**config.mk**
```make
export PLATFORM = ihp-sg13g2
export DESIGN_NAME = multicycle_control_unit_flat
export DESIGN_NICKNAME = d
export VERILOG_FILES = /design/src/rtl/multicycle_control_unit_pkg.sv /design/src/rtl/multicycle_control_unit_if.sv /design/src/rtl/multicycle_control_unit_cond_check.sv /design/src/rtl/multicycle_control_unit.sv /design/src/flat_wrapper.sv
export SDC_FILE = /design/constraint.sdc
export NUM_CORES = 1
export LEC_CHECK = 0
export BUFFER_PORTS_ARGS = -buffer_cell sg13g2_buf_2
export CORE_AREA = 18 18 81 84
export DETAILED_ROUTE_END_ITERATION = 8
export DIE_AREA = 0 0 99 102
export PLACE_DENSITY_LB_ADDON = 0.08
export REMOVE_ABC_BUFFERS = 1
export SLEW_MARGIN = 20
export SYNTH_ARGS = -nofsm -noshare
export SYNTH_HDL_FRONTEND = slang
export SYNTH_SLANG_ARGS = --single-unit
```
**constraint.sdc**
```tcl
create_clock -name clk -period 1.1 [get_ports clk]
set_input_delay 0.22 -clock clk [delete_from_list [all_inputs] [get_ports clk]]
set_output_delay 0.22 -clock clk [all_outputs]
set_load 0.03 [all_outputs]
```
**src/rtl/multicycle_control_unit_pkg.sv**
```systemverilog
`default_nettype none
// +--------------------------------------------------------------------------+
// | Package    : ctrl_pkg                                                    |
// | Description: Shared types and encodings for multicycle_control_unit.     |
// |              Macro DP_EXT_OPS_EN adds the EOR and CMP data-processing    |
// |              commands to the decoder.                                    |
// | Revision   : 1.0                                                         |
// +--------------------------------------------------------------------------+
package ctrl_pkg;

    typedef enum logic [3:0] {
        S_FETCH  = 4'd0,
        S_DECODE = 4'd1,
        S_MEMADR = 4'd2,
        S_MEMRD  = 4'd3,
        S_MEMWB  = 4'd4,
        S_MEMWR  = 4'd5,
        S_EXECR  = 4'd6,
        S_EXECI  = 4'd7,
        S_ALUWB  = 4'd8,
        S_BRANCH = 4'd9
    } state_t;

    localparam logic [2:0] C_ALU_ADD = 3'b000;
    localparam logic [2:0] C_ALU_SUB = 3'b001;
    localparam logic [2:0] C_ALU_AND = 3'b010;
    localparam logic [2:0] C_ALU_ORR = 3'b011;
    localparam logic [2:0] C_ALU_EOR = 3'b100;

    localparam logic [1:0] C_RES_ALUOUT    = 2'b00;
    localparam logic [1:0] C_RES_DATA      = 2'b01;
    localparam logic [1:0] C_RES_ALURESULT = 2'b10;

    localparam logic [1:0] C_SRCA_REG  = 2'b00;
    localparam logic [1:0] C_SRCA_PC   = 2'b01;
    localparam logic [1:0] C_SRCB_REG  = 2'b00;
    localparam logic [1:0] C_SRCB_IMM  = 2'b01;
    localparam logic [1:0] C_SRCB_FOUR = 2'b10;

    localparam logic [1:0] C_IMM_DP  = 2'b00;
    localparam logic [1:0] C_IMM_MEM = 2'b01;
    localparam logic [1:0] C_IMM_BR  = 2'b10;

    localparam logic [1:0] C_REGSRC_BR  = 2'b01;
    localparam logic [1:0] C_REGSRC_STR = 2'b10;

    localparam logic [3:0] C_CMD_AND = 4'b0000;
    localparam logic [3:0] C_CMD_EOR = 4'b0001;
    localparam logic [3:0] C_CMD_SUB = 4'b0010;
    localparam logic [3:0] C_CMD_ADD = 4'b0100;
    localparam logic [3:0] C_CMD_CMP = 4'b1010;
    localparam logic [3:0] C_CMD_ORR = 4'b1100;

    localparam logic [3:0] C_COND_EQ = 4'b0000;
    localparam logic [3:0] C_COND_NE = 4'b0001;
    localparam logic [3:0] C_COND_CS = 4'b0010;
    localparam logic [3:0] C_COND_CC = 4'b0011;
    localparam logic [3:0] C_COND_MI = 4'b0100;
    localparam logic [3:0] C_COND_PL = 4'b0101;
    localparam logic [3:0] C_COND_VS = 4'b0110;
    localparam logic [3:0] C_COND_VC = 4'b0111;
    localparam logic [3:0] C_COND_HI = 4'b1000;
    localparam logic [3:0] C_COND_LS = 4'b1001;
    localparam logic [3:0] C_COND_GE = 4'b1010;
    localparam logic [3:0] C_COND_LT = 4'b1011;
    localparam logic [3:0] C_COND_GT = 4'b1100;
    localparam logic [3:0] C_COND_LE = 4'b1101;
    localparam logic [3:0] C_COND_AL = 4'b1110;

    // wb_en clear means the result never reaches the register file or PC.
    typedef struct packed {
        logic       supported;
        logic [2:0] alu_ctrl;
        logic       wr_cv;
        logic       wb_en;
    } dp_dec_t;

    function automatic dp_dec_t dp_decode(input logic [3:0] cmd);
        dp_dec_t d;
        d = '{supported: 1'b0, alu_ctrl: C_ALU_ADD, wr_cv: 1'b0, wb_en: 1'b0};
        case (cmd)
            C_CMD_ADD: d = '{1'b1, C_ALU_ADD, 1'b1, 1'b1};
            C_CMD_SUB: d = '{1'b1, C_ALU_SUB, 1'b1, 1'b1};
            C_CMD_AND: d = '{1'b1, C_ALU_AND, 1'b0, 1'b1};
            C_CMD_ORR: d = '{1'b1, C_ALU_ORR, 1'b0, 1'b1};
`ifdef DP_EXT_OPS_EN
            C_CMD_EOR: d = '{1'b1, C_ALU_EOR, 1'b0, 1'b1};
            C_CMD_CMP: d = '{1'b1, C_ALU_SUB, 1'b1, 1'b0};
`endif
            default: ;
        endcase
        return d;
    endfunction

endpackage
`default_nettype wire

```
**src/rtl/multicycle_control_unit_if.sv**
```systemverilog
`default_nettype none
// +--------------------------------------------------------------------------+
// | Interface  : multicycle_control_unit_if                                  |
// | Description: Instruction fields, ALU flags and datapath controls.        |
// | Revision   : 1.0                                                         |
// +--------------------------------------------------------------------------+
interface multicycle_control_unit_if #(
    parameter int ALUCTRL_W = 3
);
    logic [3:0]           Cond;
    logic [1:0]           Op;
    logic [5:0]           Funct;
    logic [3:0]           Rd;
    logic [3:0]           ALUFlags;
    logic                 PCWrite;
    logic                 MemWrite;
    logic                 RegWrite;
    logic                 IRWrite;
    logic                 AdrSrc;
    logic [1:0]           ResultSrc;
    logic [1:0]           ALUSrcA;
    logic [1:0]           ALUSrcB;
    logic [1:0]           ImmSrc;
    logic [1:0]           RegSrc;
    logic [ALUCTRL_W-1:0] ALUControl;
    logic [3:0]           Flags;
    logic [3:0]           State;

    modport master (
        input  Cond, Op, Funct, Rd, ALUFlags,
        output PCWrite, MemWrite, RegWrite, IRWrite, AdrSrc,
        output ResultSrc, ALUSrcA, ALUSrcB, ImmSrc, RegSrc,
        output ALUControl, Flags, State
    );

    modport slave (
        output Cond, Op, Funct, Rd, ALUFlags,
        input  PCWrite, MemWrite, RegWrite, IRWrite, AdrSrc,
        input  ResultSrc, ALUSrcA, ALUSrcB, ImmSrc, RegSrc,
        input  ALUControl, Flags, State
    );
endinterface
`default_nettype wire

```
**src/rtl/multicycle_control_unit_cond_check.sv**
```systemverilog
`default_nettype none
// +--------------------------------------------------------------------------+
// | Module     : cond_check                                                  |
// | Description: NZCV flag register and ARM condition evaluation into CondEx.|
// | Revision   : 1.0                                                         |
// +--------------------------------------------------------------------------+
module cond_check
    import ctrl_pkg::*;
#(
    parameter int COND_EN = 1
) (
    input  wire       clk,
    input  wire       rst_n,
    input  wire [3:0] i_cond,
    input  wire [3:0] i_alu_flags,
    input  wire       i_condex_load,
    input  wire       i_wr_nz,
    input  wire       i_wr_cv,
    output logic [3:0] o_flags,
    output logic       o_condex
);

    logic [3:0] r_flags_q;
    logic [3:0] w_flags_d;
    logic       r_condex_q;
    logic       w_condex_d;
    logic       w_cond_eval;
    logic       w_cond_true;
    logic       w_n, w_z, w_c, w_v;

    assign {w_n, w_z, w_c, w_v} = r_flags_q;

    always_comb begin
        w_cond_eval = 1'b0;
        case (i_cond)
            C_COND_EQ: w_cond_eval = w_z;
            C_COND_NE: w_cond_eval = ~w_z;
            C_COND_CS: w_cond_eval = w_c;
            C_COND_CC: w_cond_eval = ~w_c;
            C_COND_MI: w_cond_eval = w_n;
            C_COND_PL: w_cond_eval = ~w_n;
            C_COND_VS: w_cond_eval = w_v;
            C_COND_VC: w_cond_eval = ~w_v;
            C_COND_HI: w_cond_eval = w_c & ~w_z;
            C_COND_LS: w_cond_eval = ~w_c | w_z;
            C_COND_GE: w_cond_eval = (w_n == w_v);
            C_COND_LT: w_cond_eval = (w_n != w_v);
            C_COND_GT: w_cond_eval = ~w_z & (w_n == w_v);
            C_COND_LE: w_cond_eval = w_z | (w_n != w_v);
            C_COND_AL: w_cond_eval = 1'b1;
            default:   w_cond_eval = 1'b0;
        endcase
    end

    generate
        if (COND_EN != 0) begin : g_cond_on
            assign w_cond_true = w_cond_eval;
        end else begin : g_cond_off
            assign w_cond_true = 1'b1;
        end
    endgenerate

    always_comb begin
        w_flags_d = r_flags_q;
        if (i_wr_nz) w_flags_d[3:2] = i_alu_flags[3:2];
        if (i_wr_cv) w_flags_d[1:0] = i_alu_flags[1:0];
        w_condex_d = i_condex_load ? w_cond_true : r_condex_q;
    end

    always_ff @(posedge clk or negedge rst_n) begin
        if (!rst_n) begin
            r_flags_q  <= 4'b0000;
            r_condex_q <= 1'b0;
        end else begin
            r_flags_q  <= w_flags_d;
            r_condex_q <= w_condex_d;
        end
    end

    assign o_flags  = r_flags_q;
    assign o_condex = r_condex_q;

endmodule
`default_nettype wire

```
**src/rtl/multicycle_control_unit.sv**
```systemverilog
`default_nettype none
// +--------------------------------------------------------------------------+
// | Module     : multicycle_control_unit                                     |
// | Description: Multicycle ARM-subset control FSM. Macro DP_EXT_OPS_EN      |
// |              enables EOR/CMP decode (see ctrl_pkg::dp_decode).           |
// | Revision   : 1.0                                                         |
// +--------------------------------------------------------------------------+
module multicycle_control_unit
    import ctrl_pkg::*;
#(
    parameter int ALUCTRL_W = 3,
    parameter int COND_EN   = 1
) (
    input  wire                       clk,
    input  wire                       rst_n,
    multicycle_control_unit_if.master mcu
);

    state_t     r_state_q;
    state_t     w_state_d;
    dp_dec_t    w_dp;
    logic       w_condex;
    logic       w_rd_is_pc;
    logic       w_condex_load;
    logic       w_flag_wr_nz;
    logic       w_flag_wr_cv;
    logic       w_pc_write, w_mem_write, w_reg_write, w_ir_write, w_adr_src;
    logic [1:0] w_result_src, w_alu_src_a, w_alu_src_b, w_imm_src, w_reg_src;
    logic [2:0] w_alu_ctrl;

    assign w_dp       = dp_decode(mcu.Funct[4:1]);
    assign w_rd_is_pc = (mcu.Rd == 4'hF);

    cond_check #(
        .COND_EN(COND_EN)
    ) u_cond_check (
        .clk          (clk),
        .rst_n        (rst_n),
        .i_cond       (mcu.Cond),
        .i_alu_flags  (mcu.ALUFlags),
        .i_condex_load(w_condex_load),
        .i_wr_nz      (w_flag_wr_nz),
        .i_wr_cv      (w_flag_wr_cv),
        .o_flags      (mcu.Flags),
        .o_condex     (w_condex)
    );

    always_ff @(posedge clk or negedge rst_n) begin
        if (!rst_n) r_state_q <= S_FETCH;
        else        r_state_q <= w_state_d;
    end

    always_comb begin
        w_state_d = S_FETCH;
        case (r_state_q)
            S_FETCH:  w_state_d = S_DECODE;
            S_DECODE: begin
                case (mcu.Op)
                    2'b01:   w_state_d = S_MEMADR;
                    2'b00:   w_state_d = mcu.Funct[5] ? S_EXECI : S_EXECR;
                    2'b10:   w_state_d = S_BRANCH;
                    default: w_state_d = S_FETCH;
                endcase
            end
            S_MEMADR: w_state_d = mcu.Funct[0] ? S_MEMRD : S_MEMWR;
            S_MEMRD:  w_state_d = S_MEMWB;
            S_EXECR,
            S_EXECI:  w_state_d = S_ALUWB;
            default:  w_state_d = S_FETCH;
        endcase
    end

    always_comb begin
        w_pc_write    = 1'b0;
        w_mem_write   = 1'b0;
        w_reg_write   = 1'b0;
        w_ir_write    = 1'b0;
        w_adr_src     = 1'b0;
        w_result_src  = 2'b00;
        w_alu_src_a   = 2'b00;
        w_alu_src_b   = 2'b00;
        w_imm_src     = 2'b00;
        w_reg_src     = 2'b00;
        w_alu_ctrl    = C_ALU_ADD;
        w_condex_load = 1'b0;
        w_flag_wr_nz  = 1'b0;
        w_flag_wr_cv  = 1'b0;
        case (r_state_q)
            S_FETCH: begin
                w_ir_write   = 1'b1;
                w_pc_write   = 1'b1;
                w_alu_src_a  = C_SRCA_PC;
                w_alu_src_b  = C_SRCB_FOUR;
                w_result_src = C_RES_ALURESULT;
            end
            S_DECODE: begin
                w_alu_src_a   = C_SRCA_PC;
                w_alu_src_b   = C_SRCB_FOUR;
                w_result_src  = C_RES_ALURESULT;
                w_condex_load = 1'b1;
            end
            S_MEMADR: begin
                w_alu_src_a = C_SRCA_REG;
                w_alu_src_b = C_SRCB_IMM;
                w_imm_src   = C_IMM_MEM;
            end
            S_MEMRD: w_adr_src = 1'b1;
            S_MEMWB: begin
                w_result_src = C_RES_DATA;
                w_reg_write  = w_condex;
            end
            S_MEMWR: begin
                w_adr_src   = 1'b1;
                w_reg_src   = C_REGSRC_STR;
                w_mem_write = w_condex;
            end
            S_EXECR, S_EXECI: begin
                w_alu_src_a  = C_SRCA_REG;
                w_alu_src_b  = (r_state_q == S_EXECI) ? C_SRCB_IMM : C_SRCB_REG;
                w_imm_src    = C_IMM_DP;
                w_alu_ctrl   = w_dp.alu_ctrl;
                // CondEx was captured in DECODE, so this update cannot alter ALUWB.
                w_flag_wr_nz = mcu.Funct[0] & w_condex & w_dp.supported;
                w_flag_wr_cv = mcu.Funct[0] & w_condex & w_dp.supported & w_dp.wr_cv;
            end
            S_ALUWB: begin
                w_result_src = C_RES_ALUOUT;
                w_reg_write  = w_condex & w_dp.wb_en & ~w_rd_is_pc;
                w_pc_write   = w_condex & w_dp.wb_en & w_rd_is_pc;
            end
            S_BRANCH: begin
                w_alu_src_a  = C_SRCA_REG;
                w_alu_src_b  = C_SRCB_IMM;
                w_imm_src    = C_IMM_BR;
                w_reg_src    = C_REGSRC_BR;
                w_result_src = C_RES_ALURESULT;
                w_pc_write   = w_condex;
            end
            default: ;
        endcase
    end

    // Strobes are gated directly by rst_n so nothing is written while reset is held.
    assign mcu.PCWrite    = w_pc_write  & rst_n;
    assign mcu.MemWrite   = w_mem_write & rst_n;
    assign mcu.RegWrite   = w_reg_write & rst_n;
    assign mcu.IRWrite    = w_ir_write  & rst_n;
    assign mcu.AdrSrc     = w_adr_src;
    assign mcu.ResultSrc  = w_result_src;
    assign mcu.ALUSrcA    = w_alu_src_a;
    assign mcu.ALUSrcB    = w_alu_src_b;
    assign mcu.ImmSrc     = w_imm_src;
    assign mcu.RegSrc     = w_reg_src;
    assign mcu.ALUControl = ALUCTRL_W'(w_alu_ctrl);
    assign mcu.State      = r_state_q;

endmodule
`default_nettype wire
```
**src/flat_wrapper.sv**
```systemverilog
// flat-port wrapper written by rule: the top's interface ports become plain ports
module multicycle_control_unit_flat import ctrl_pkg::*;
#(
    parameter int ALUCTRL_W = 3,
    parameter int COND_EN   = 1
)
  (clk, rst_n, mcu_Cond, mcu_Op, mcu_Funct, mcu_Rd, mcu_ALUFlags, mcu_PCWrite, mcu_MemWrite, mcu_RegWrite, mcu_IRWrite, mcu_AdrSrc, mcu_ResultSrc, mcu_ALUSrcA, mcu_ALUSrcB, mcu_ImmSrc, mcu_RegSrc, mcu_ALUControl, mcu_Flags, mcu_State);
  multicycle_control_unit_if #(.ALUCTRL_W(ALUCTRL_W)) mcu_i ();
  input  wire clk;
  input  wire rst_n;
  input wire logic [$bits(mcu_i.Cond)-1:0] mcu_Cond;
  input wire logic [$bits(mcu_i.Op)-1:0] mcu_Op;
  input wire logic [$bits(mcu_i.Funct)-1:0] mcu_Funct;
  input wire logic [$bits(mcu_i.Rd)-1:0] mcu_Rd;
  input wire logic [$bits(mcu_i.ALUFlags)-1:0] mcu_ALUFlags;
  output wire logic [$bits(mcu_i.PCWrite)-1:0] mcu_PCWrite;
  output wire logic [$bits(mcu_i.MemWrite)-1:0] mcu_MemWrite;
  output wire logic [$bits(mcu_i.RegWrite)-1:0] mcu_RegWrite;
  output wire logic [$bits(mcu_i.IRWrite)-1:0] mcu_IRWrite;
  output wire logic [$bits(mcu_i.AdrSrc)-1:0] mcu_AdrSrc;
  output wire logic [$bits(mcu_i.ResultSrc)-1:0] mcu_ResultSrc;
  output wire logic [$bits(mcu_i.ALUSrcA)-1:0] mcu_ALUSrcA;
  output wire logic [$bits(mcu_i.ALUSrcB)-1:0] mcu_ALUSrcB;
  output wire logic [$bits(mcu_i.ImmSrc)-1:0] mcu_ImmSrc;
  output wire logic [$bits(mcu_i.RegSrc)-1:0] mcu_RegSrc;
  output wire logic [$bits(mcu_i.ALUControl)-1:0] mcu_ALUControl;
  output wire logic [$bits(mcu_i.Flags)-1:0] mcu_Flags;
  output wire logic [$bits(mcu_i.State)-1:0] mcu_State;
  assign mcu_i.Cond = mcu_Cond;
  assign mcu_i.Op = mcu_Op;
  assign mcu_i.Funct = mcu_Funct;
  assign mcu_i.Rd = mcu_Rd;
  assign mcu_i.ALUFlags = mcu_ALUFlags;
  assign mcu_PCWrite = mcu_i.PCWrite;
  assign mcu_MemWrite = mcu_i.MemWrite;
  assign mcu_RegWrite = mcu_i.RegWrite;
  assign mcu_IRWrite = mcu_i.IRWrite;
  assign mcu_AdrSrc = mcu_i.AdrSrc;
  assign mcu_ResultSrc = mcu_i.ResultSrc;
  assign mcu_ALUSrcA = mcu_i.ALUSrcA;
  assign mcu_ALUSrcB = mcu_i.ALUSrcB;
  assign mcu_ImmSrc = mcu_i.ImmSrc;
  assign mcu_RegSrc = mcu_i.RegSrc;
  assign mcu_ALUControl = mcu_i.ALUControl;
  assign mcu_Flags = mcu_i.Flags;
  assign mcu_State = mcu_i.State;
  multicycle_control_unit #(.ALUCTRL_W(ALUCTRL_W), .COND_EN(COND_EN)) u_core (.clk(clk), .rst_n(rst_n), .mcu(mcu_i));
endmodule
```
==> impl_metrics.env, run 1 <==
export IMPL_p_leak_nw=128
export IMPL_cp_start_kind="flop"
export IMPL_path_buf_inv=1
export IMPL_synth_most_common_cell="nor2_1"
export IMPL_ant_nets=0
export IMPL_p_clk_frac=0.060
export IMPL_hold_violations=0
export IMPL_drive_gt1_frac=0.436
export IMPL_syn_avg_cell_area_um2=13.7
export IMPL_ys_seq_area_frac=0.322
export IMPL_syn_inst=100
export IMPL_rows=17
export IMPL_synth_top_area_cell="dfrbpq_1"
export IMPL_violations="negative setup slack"
export IMPL_antenna_found_initial=0
export IMPL_coreArea_um2=4010
export IMPL_maxCapViolCount=0
export IMPL_critical_path_max_stage_delay_ns=0.20
export IMPL_cts_sinks=9
export IMPL_grt_pass1_wl_mm=5.46
export IMPL_area_growth_syn_to_layout_pct=57.5
export IMPL_cp_max_fo=2
export IMPL_cp_end_kind="output port"
export IMPL_grt_pass1_vias=906
export IMPL_wl_per_cell_um=22.3
export IMPL_finClkSkew_ns=0.00415
export IMPL_drcViolationCount=0
export IMPL_htree_levels=1
export IMPL_synth_common_cells="nor2_1 (10), dfrbpq_1 (9), inv_1 (8)"
export IMPL_fin_area_um2=2160
export IMPL_numPortBuffers=45
export IMPL_cts_made_buffers=3
export IMPL_placed_area_um2=1840
export IMPL_crit_path_cell_trace="nor2b_2 > o21ai_1 > nor4_2 > nand2b_1 > a21oi_1 > buf_2"
export IMPL_grt_max_degree=9
export IMPL_pin_count=48
export IMPL_hold_path_class="input port to flop"
export IMPL_combPwrFrac=0.618
export IMPL_switching_share=0.408
export IMPL_fin_setup_tns_ns=-0.438
export IMPL_wl_metal2_mm=2.24
export IMPL_pwr_share_seq=0.322
export IMPL_crit_type="flop to output port"
export IMPL_die_x_um=99
export IMPL_seq_area_um2=450
export IMPL_clockBufferDepth=2
export IMPL_synth_seq_cells=9
export IMPL_cts_tree="built"
export IMPL_relSlewSlack=0.916
export IMPL_power_density_nw_per_um2=965
export IMPL_outcome="finished with violations"
export IMPL_clk_latency_ns=0.16
export IMPL_ir_drop_uv=3610
export IMPL_finalSetupViolations=8
export IMPL_root_buffer="buf_2"
export IMPL_yosysTopAreaCellShare=0.322
export IMPL_power_switching_mw=0.849
export IMPL_ys_warnings_count=1
export IMPL_vias=905
export IMPL_num_antenna_cells=0
export IMPL_fin_ws_ns=-0.119
export IMPL_overflow=0
export IMPL_rsz0062_at_grt="yes"
export IMPL_metal4WireLength_um=60
export IMPL_drv_fanout=0
export IMPL_final_nets=195
export IMPL_fin_crit_ns=1.22
export IMPL_holdBufCountCts=0
export IMPL_max_freq_mhz=820
export IMPL_wl_mm=3.83
export IMPL_gp_congestion=0.529
export IMPL_arrival_ns=1.00
export IMPL_syn_area_um2=1370
export IMPL_ys_types=27
export IMPL_first_pass_iters=4
export IMPL_path_delay_family="simple AND/OR/NAND/NOR gates"
export IMPL_initial_core_util=0.342
export IMPL_dieArea_um2=10100
export IMPL_period_share=1.11
export IMPL_route_metal3_wl_mm=1.54
export IMPL_worst_pin_slew_ns=0.211
export IMPL_die_y_um=102
export IMPL_gr_usage_all_layers=0.0493
export IMPL_cpMaxStageDelayCell="dfrbpq_2"
export IMPL_multi_input_area_um2=880
export IMPL_n_fill_cell=246
export IMPL_synth_area_leaders="dfrbpq_1 (32%), mux2_1 (5.3%), nor2_1 (5.3%), o21ai_1 (4.6%), xnor2_1 (4.2%)"
export IMPL_cts_clk_slew_worst_paths_ns=0.05
export IMPL_finalMaxSlewViolations=0
export IMPL_dp_hpwl_mm=2.97
export IMPL_drt_iter0_drc=65
export IMPL_internal_power_mw=1.23
export IMPL_n_tap_cell=0
export IMPL_vias_per_cell=5.26
export IMPL_synth_flop_cell="dfrbpq_1"
export IMPL_crit_required_ns=0.88
stage by stage:
| step | util | hold slack (ns) | std cells | total power [mW] | setup slack (ns) |
|---|---|---|---|---|---|
| 2_1_floorplan | - | 0.317 | 94 | 1.25 | -0.319 |
| 3_3_place_gp | 0.458 | 0.336 | 155 | 1.65 | -0.0380 |
| 3_5_place_dp | 0.458 | 0.337 | 155 | 1.65 | -0.0853 |
| 4_1_cts | 0.504 | 0.247 | 167 | 1.89 | -0.107 |
| 5_1_grt | 0.538 | 0.232 | 172 | 2.20 | -0.229 |
| 6_report | 0.538 | 0.253 | 172 | 2.08 | -0.119 |
area by class of cell:
class | instances | area share
Multi-Input combinational cell | 75 | 0.408
Timing Repair Buffer | 74 | 0.341
Sequential cell | 9 | 0.209
Inverter | 8 | 0.0202
Clock buffer | 3 | 0.0126
Tie cell | 2 | 0.00673
Clock inverter | 1 | 0.00252
logic make-up (layout without fill, tap and decap cells):
logic type / count (synthesis) / in the layout / synth area share
AND/OR/NAND/NOR: 48 / 48 / 0.323
buffers and inverters: 15 / 86 / 0.0795
AO/OA/AOI/OAI: 14 / 14 / 0.0966
flip-flops: 9 / 9 / 0.322
multiplexers: 7 / 7 / 0.110
XOR/XNOR: 6 / 6 / 0.0636
other: 1 / 2 / 0.00530
path summary, 6_finish.rpt:
| path | from | to | slack [ns] | cells after the start |
|---|---|---|---|---|
| max | u_core.u_cond_check.o_condex | mcu_PCWrite | -0.12 | 6 |
| min | mcu_ALUFlags[1] | u_core.u_cond_check.o_flags[1] | 0.25 | 2 |
| max reg2reg | u_core.mcu.State[2] | u_core.u_cond_check.o_flags[2] | 0.08 | 7 |
| min reg2reg | u_core.u_cond_check.o_flags[1] | u_core.u_cond_check.o_flags[1] | 0.35 | 1 |
| max in group asynchronous | rst_n | u_core.u_cond_check.o_flags[1] | 0.55 | 2 |
| min in group asynchronous | rst_n | u_core.mcu.State[2] | 0.27 | 1 |
power groups by stage:
stage               sequential, mW  clock, mW  combinational, mW
finish                       0.671      0.125               1.29
global route                 0.679      0.144               1.38
CTS                          0.661      0.128               1.10
detailed placement           0.656          0              0.991
global placement             0.657          0              0.994
floorplan                    0.725          0              0.529
timing repair:
| action | 4_1_cts | 5_1_grt |
|---|---|---|
| endpoints found under the setup margin | 12 | 11 |
| pin swaps | 6 | 4 |
| resized for setup | 16 | 20 |
| gates cloned | 0 | 0 |
| setup buffers | 9 | 6 |
routing by layer:
layer | vias to the layer above | GRT usage | share of wire
Metal4 | 0 | 0 | 0.016
Metal1 | 484 | - | -
Metal2 | 403 | 0.125 | 0.58
Metal5 | - | 0 | 0
Metal3 | 18 | 0.0773 | 0.40
state kept, by name, indices dropped and copies added, names as in the netlist:
signal / flops
u_core.u_cond_check.o_flags: 4
u_core.mcu.State: 4
u_core.u_cond_check.o_condex: 1
layout by cell type (no fill, tap or decap), types with 3 or more instances in the layout:
master,count
a21oi_1,4
a22oi_1,3
buf_1,23
buf_2,46
buf_8,7
dfrbpq_1,4
dfrbpq_2,5
inv_1,9
mux2_1,4
nand2_1,5
nor2_1,7
nor2_2,3
nor2b_1,3
nor3_1,4
nor3_2,3
nor4_2,3
o21ai_1,7
or2_1,5
xnor2_1,4
Note: power is estimated with default switching activity, not from simulation.
==> run 2, diff against run 1 <==
BUFFER_PORTS_ARGS = -buffer_cell sg13g2_buf_4   (was -buffer_cell sg13g2_buf_2)
REMOVE_ABC_BUFFERS = not set   (was 1)
==> run 2 against run 1 <==
Effect of this change:
- the flow still finishes with violations (negative setup slack)
- combinational power up 15%
- sequential power down 3%
- sequential cell count unchanged
- via count down 5.2%
- critical endpoint unchanged
- largest cell class is now non-clock buffers
==> impl_metrics.env, run 2 (synthesized netlist as in run 1, its figures left out) <==
export IMPL_outcome="finished with violations"
export IMPL_violations="negative setup slack"
export IMPL_reg2regPathDepth=6
export IMPL_final_common_cell="buf_4"
export IMPL_worst_pin_slew_ns=0.222
export IMPL_fin_setup_tns_ns=-0.212
export IMPL_final_nets=194
export IMPL_root_buffer="buf_2"
export IMPL_cp_max_fo=4
export IMPL_final_cell_mix="buf_4 (35), buf_1 (23), buf_8 (10)"
export IMPL_drcViolationCount=0
export IMPL_min_delay_start="mcu_Op[1]"
export IMPL_r2r_setup_slack_ns=0.08
export IMPL_rows=17
export IMPL_finClkSkew_ns=0.00399
export IMPL_cp_start_kind="flop"
export IMPL_hold_violations=0
export IMPL_antenna_found_initial=0
export IMPL_drv_fanout=0
export IMPL_num_antenna_cells=0
export IMPL_arrival_ns=0.95
export IMPL_cts_sinks=9
export IMPL_crit_path_cell_trace="inv_1 > nand2_2 > nor4_2 > nand2b_1 > a21oi_2 > buf_8"
export IMPL_coreArea_um2=4010
export IMPL_n_fill_cell=229
export IMPL_pin_count=48
export IMPL_grt_pass1_wl_mm=6.08
export IMPL_hold_path_class="input port to flop"
export IMPL_power_density_nw_per_um2=943
export IMPL_p_clk_frac=0.056
export IMPL_crit_required_ns=0.88
export IMPL_seq_area_um2=448
export IMPL_holdBufCountCts=0
export IMPL_maxCapViolCount=0
export IMPL_die_y_um=102
export IMPL_cpMaxStageDelayCell="dfrbpq_2"
export IMPL_clk_latency_ns=0.16
export IMPL_vias_per_cell=5.02
export IMPL_vias=858
export IMPL_drive_gt1_frac=0.474
export IMPL_rr_startpoint="u_core.mcu.State[3]"
export IMPL_clockBufferDepth=2
export IMPL_initial_core_util=0.342
export IMPL_n_tap_cell=0
export IMPL_crit_type="flop to output port"
export IMPL_final_core_util=0.599
export IMPL_power_switching_mw=0.869
export IMPL_wl_mm=3.84
export IMPL_internal_power_mw=1.39
export IMPL_dp_hpwl_mm=3.15
export IMPL_p_leak_nw=121
export IMPL_drt_iter0_drc=57
export IMPL_rsz0062_at_grt="yes"
export IMPL_gp_congestion=0.510
export IMPL_first_pass_iters=4
export IMPL_grt_max_degree=9
export IMPL_grt_pass1_vias=937
export IMPL_pwr_share_seq=0.288
export IMPL_multi_input_area_um2=904
export IMPL_hold_ws_ns=0.232
export IMPL_fin_ws_ns=-0.0732
export IMPL_finalMaxSlewViolations=0
export IMPL_gr_usage_all_layers=0.0547
export IMPL_ant_nets=0
export IMPL_period_share=1.07
export IMPL_htree_levels=1
export IMPL_finalSetupViolations=6
export IMPL_cp_end_kind="output port"
export IMPL_relSlewSlack=0.911
export IMPL_max_freq_mhz=852
export IMPL_critical_path_max_stage_delay_ns=0.21
export IMPL_fin_crit_ns=1.17
export IMPL_overflow=0
export IMPL_area_growth_syn_to_layout_pct=75.2
export IMPL_cts_clk_slew_worst_paths_ns=0.06
export IMPL_cts_made_buffers=3
export IMPL_dieArea_um2=10100
export IMPL_reg2reg_to="u_core.u_cond_check.o_condex"
export IMPL_switching_share=0.384
export IMPL_ir_drop_uv=9490
export IMPL_cts_tree="built"
export IMPL_numPortBuffers=45
export IMPL_crit_start="u_core.mcu.State[2]"
export IMPL_wl_per_cell_um=22.4
export IMPL_die_x_um=99
export IMPL_combPwrFrac=0.656
export IMPL_crit_path_end="mcu_PCWrite"
## run 2: cell count changes in the layout (fill, tap and decap cells not counted), sizes merged
cell,before,now
buf,77,76
## run 2: layer usage
| metal | share of wire | global-route usage | vias up | routed length (um) |
|---|---|---|---|---|
| Metal1 | - | - | 485 | - |
| Metal2 | 0.59 | 0.144 | 362 | 2280 |
| Metal3 | 0.39 | 0.0806 | 11 | 1500 |
| Metal4 | 0.014 | 0 | 0 | 55 |
| Metal5 | 0 | 0 | - | 0 |
## run 2: critical path, delay by kind of cell (launching register included)
family / cells / cell delay, ns
compound gates: 1 / 0.09
buf+inv: 2 / 0.16
flops: 1 / 0.21
simple gates: 3 / 0.35
## run 2: metrics by stage
step	instances	area (um2)	worst slack, ns	total power [mW]
after global routing	171	2400	-0.199	2.41
after floorplan	101	1450	0.00181	1.40
final	171	2400	-0.0732	2.26
after global placement	154	2130	-0.0510	1.83
after CTS	169	2310	-0.0803	2.11
after detailed placement	154	2130	-0.118	1.84
## run 2: how the worst min path moves through the flow
| stage | cells after the start | endpoint | slack (ns) |
|---|---|---|---|
| after floorplan | 0 | u_core.u_cond_check.o_condex | 0.32 |
| after global placement | 1 | u_core.u_cond_check.o_flags[1] | 0.34 |
| after detailed placement | 1 | u_core.u_cond_check.o_flags[1] | 0.35 |
| after CTS | 3 | u_core.mcu.State[3] | 0.23 |
| after global routing | 3 | u_core.mcu.State[3] | 0.23 |
| final | 3 | u_core.mcu.State[3] | 0.23 |
## run 2: area by class of cell
class,instances,area share
Clock buffer,3,0.0113
Clock inverter,1,0.00227
Inverter,8,0.0189
Multi-Input combinational cell,75,0.376
Sequential cell,9,0.187
Tie cell,2,0.00605
Timing Repair Buffer,73,0.398
## run 2: power groups by stage
stage	combinational, mW	sequential, mW	clock (mW)
after global routing	1.60	0.662	0.141
final	1.48	0.652	0.126
after floorplan	0.686	0.710	0
after global placement	1.16	0.678	0
after CTS	1.33	0.659	0.127
after detailed placement	1.16	0.676	0
## run 2: what timing repair did
action                                  in CTS  in global routing
gates resized for setup                     11                 14
pin swaps                                   11                  8
setup buffers                               11                  3
endpoints found under the setup margin       9                 17
==> run 3, diff against run 2 <==
MAX_ROUTING_LAYER = Metal4   (was not set)
==> run 3 against run 2 <==
Effect of this change:
- utilization is the same
- critical path depth is the same
- routed wire length rose by 0.18%
- register-to-register slack barely moved
- clock power about the same
- sequential cell count stayed put
- global-route usage up 2.1 points
- the flow still finishes with violations (negative setup slack)
- hold slack gained 0.0017 ns
- maximum frequency is essentially flat
==> impl_metrics.env, run 3 (synthesized netlist as in run 1, its figures left out) <==
export IMPL_outcome="finished with violations"
export IMPL_violations="negative setup slack"
export IMPL_final_common_cell="buf_4"
export IMPL_final_cell_mix="buf_4 (35), buf_1 (23), buf_8 (10)"
export IMPL_cp_max_fo=4
export IMPL_gr_usage_all_layers=0.0754
export IMPL_pwr_share_seq=0.289
export IMPL_finClkSkew_ns=0.00342
export IMPL_htree_levels=1
export IMPL_cpMaxStageDelayCell="dfrbpq_2"
export IMPL_finalMaxSlewViolations=0
export IMPL_drt_iter0_drc=56
export IMPL_dp_cells=154
export IMPL_n_tap_cell=0
export IMPL_power_density_nw_per_um2=943
export IMPL_rsz0062_at_grt="yes"
export IMPL_antenna_found_initial=0
export IMPL_rows=17
export IMPL_finalSetupViolations=6
export IMPL_fin_crit_ns=1.17
export IMPL_maxCapViolCount=0
export IMPL_grt_max_degree=9
export IMPL_gp_congestion=0.633
export IMPL_crit_path_cell_trace="inv_1 > nand2_2 > nor4_2 > a22oi_1 > nor2b_2 > buf_8"
export IMPL_grt_pass1_wl_mm=6.08
export IMPL_drive_gt1_frac=0.474
export IMPL_ir_drop_uv=9510
export IMPL_numPortBuffers=45
export IMPL_ant_nets=0
export IMPL_crit_type="flop to output port"
export IMPL_cts_tree="built"
export IMPL_fin_area_um2=2400
export IMPL_dieArea_um2=10100
export IMPL_die_x_um=99
export IMPL_overflow=0
export IMPL_combPwrFrac=0.656
export IMPL_final_nets=194
export IMPL_pin_count=48
export IMPL_drv_fanout=0
export IMPL_cts_clk_slew_worst_paths_ns=0.05
export IMPL_dp_hpwl_mm=3.15
export IMPL_initial_core_util=0.342
export IMPL_grt_pass1_vias=948
export IMPL_arrival_ns=0.95
export IMPL_power_switching_mw=0.869
export IMPL_first_pass_iters=4
export IMPL_relSlewSlack=0.909
export IMPL_cts_sinks=9
export IMPL_route_metal3_wl_mm=1.50
export IMPL_num_antenna_cells=0
export IMPL_wl_mm=3.85
export IMPL_die_y_um=102
export IMPL_metal4WireLength_um=52
export IMPL_p_clk_frac=0.055
export IMPL_clockBufferDepth=2
export IMPL_crit_required_ns=0.88
export IMPL_root_buffer="buf_2"
export IMPL_critical_path_max_stage_delay_ns=0.21
export IMPL_switching_share=0.384
export IMPL_clk_latency_ns=0.16
export IMPL_coreArea_um2=4010
export IMPL_placed_area_um2=2130
export IMPL_hold_violations=0
export IMPL_vias=857
export IMPL_cts_made_buffers=3
export IMPL_max_freq_mhz=853
export IMPL_drcViolationCount=0
export IMPL_fin_ws_ns=-0.0729
export IMPL_wl_per_cell_um=22.5
export IMPL_wl_metal2_mm=2.29
export IMPL_fin_cells=171
export IMPL_worst_pin_slew_ns=0.227
export IMPL_area_growth_syn_to_layout_pct=75.2
export IMPL_vias_per_cell=5.01
export IMPL_cp_start_kind="flop"
export IMPL_holdBufCountCts=0
export IMPL_path_delay_family="simple AND/OR/NAND/NOR gates"
export IMPL_hold_path_class="input port to flop"
export IMPL_cp_end_kind="output port"
export IMPL_period_share=1.07
export IMPL_p_leak_nw=121
export IMPL_internal_power_mw=1.39
export IMPL_path_buf_inv=2
## run 3: cell counts in the layout (fill, tap and decap cells not counted)
No cell type changed its count.
## run 3: final timing paths
path,slack [ns],cells after the start,from,to
setup / recovery,-0.07,6,u_core.mcu.State[2],mcu_RegWrite
hold / removal,0.23,3,mcu_Op[1],u_core.mcu.State[3]
setup reg to reg,0.07,6,u_core.mcu.State[3],u_core.u_cond_check.o_condex
hold reg to reg,0.36,1,u_core.u_cond_check.o_flags[0],u_core.u_cond_check.o_flags[0]
max in group asynchronous,0.55,2,rst_n,u_core.u_cond_check.o_flags[0]
min in group asynchronous,0.25,1,rst_n,u_core.mcu.State[2]
## run 3: layout make-up
cell class	instances	area, um2
fillers	229	1610
flip-flops and latches	9	448
inverters	8	45.4
repair buffers	73	956
clock buffers	3	27.2
clock inverters	1	5.44
tie cells	2	14.5
multi-input cells	75	904
## run 3: through the flow
stage / utilization / setup TNS, ns / hold slack, ns / total power [mW] / setup slack (ns)
4_1_cts: 0.577 / -0.244 / 0.226 / 2.11 / -0.0803
3_5_place_dp: 0.531 / -0.225 / 0.354 / 1.84 / -0.118
3_3_place_gp: 0.531 / -0.0987 / 0.341 / 1.83 / -0.0510
5_1_grt: 0.599 / -0.912 / 0.226 / 2.41 / -0.199
6_report: 0.599 / -0.213 / 0.234 / 2.26 / -0.0729
2_1_floorplan: - / 0 / 0.317 / 1.40 / 0.00181
## run 3: repair_timing
item,in CTS,in global routing
gates resized for setup,11,14
setup buffers,11,3
setup endpoints to repair,9,17
pin swaps,11,8
## run 3: power by group through the flow
stage                     clock [mW]  sequential (mW)  combinational [mW]
after floorplan                    0            0.710               0.686
after global placement             0            0.678                1.16
after detailed placement           0            0.676                1.16
after CTS                      0.127            0.659                1.33
after global routing           0.141            0.662                1.60
final                          0.125            0.653                1.48
## run 3: worst reg2reg max path, stage delays in order, from the launching register on
cell and delay (ns):
dfrbpq_2 0.22, buf_2 0.08, or2_2 0.15, buf_2 0.11
or2_1 0.14, nor4_2 0.12, a21oi_2 0.09
## run 3: routing by layer
metal / GRT usage / up-vias / share of wire
Metal1: - / 485 / -
Metal2: 0.144 / 363 / 0.60
Metal3: 0.0810 / 9 / 0.39
Metal4: 0 / 0 / 0.014
Metal5: - / - / 0
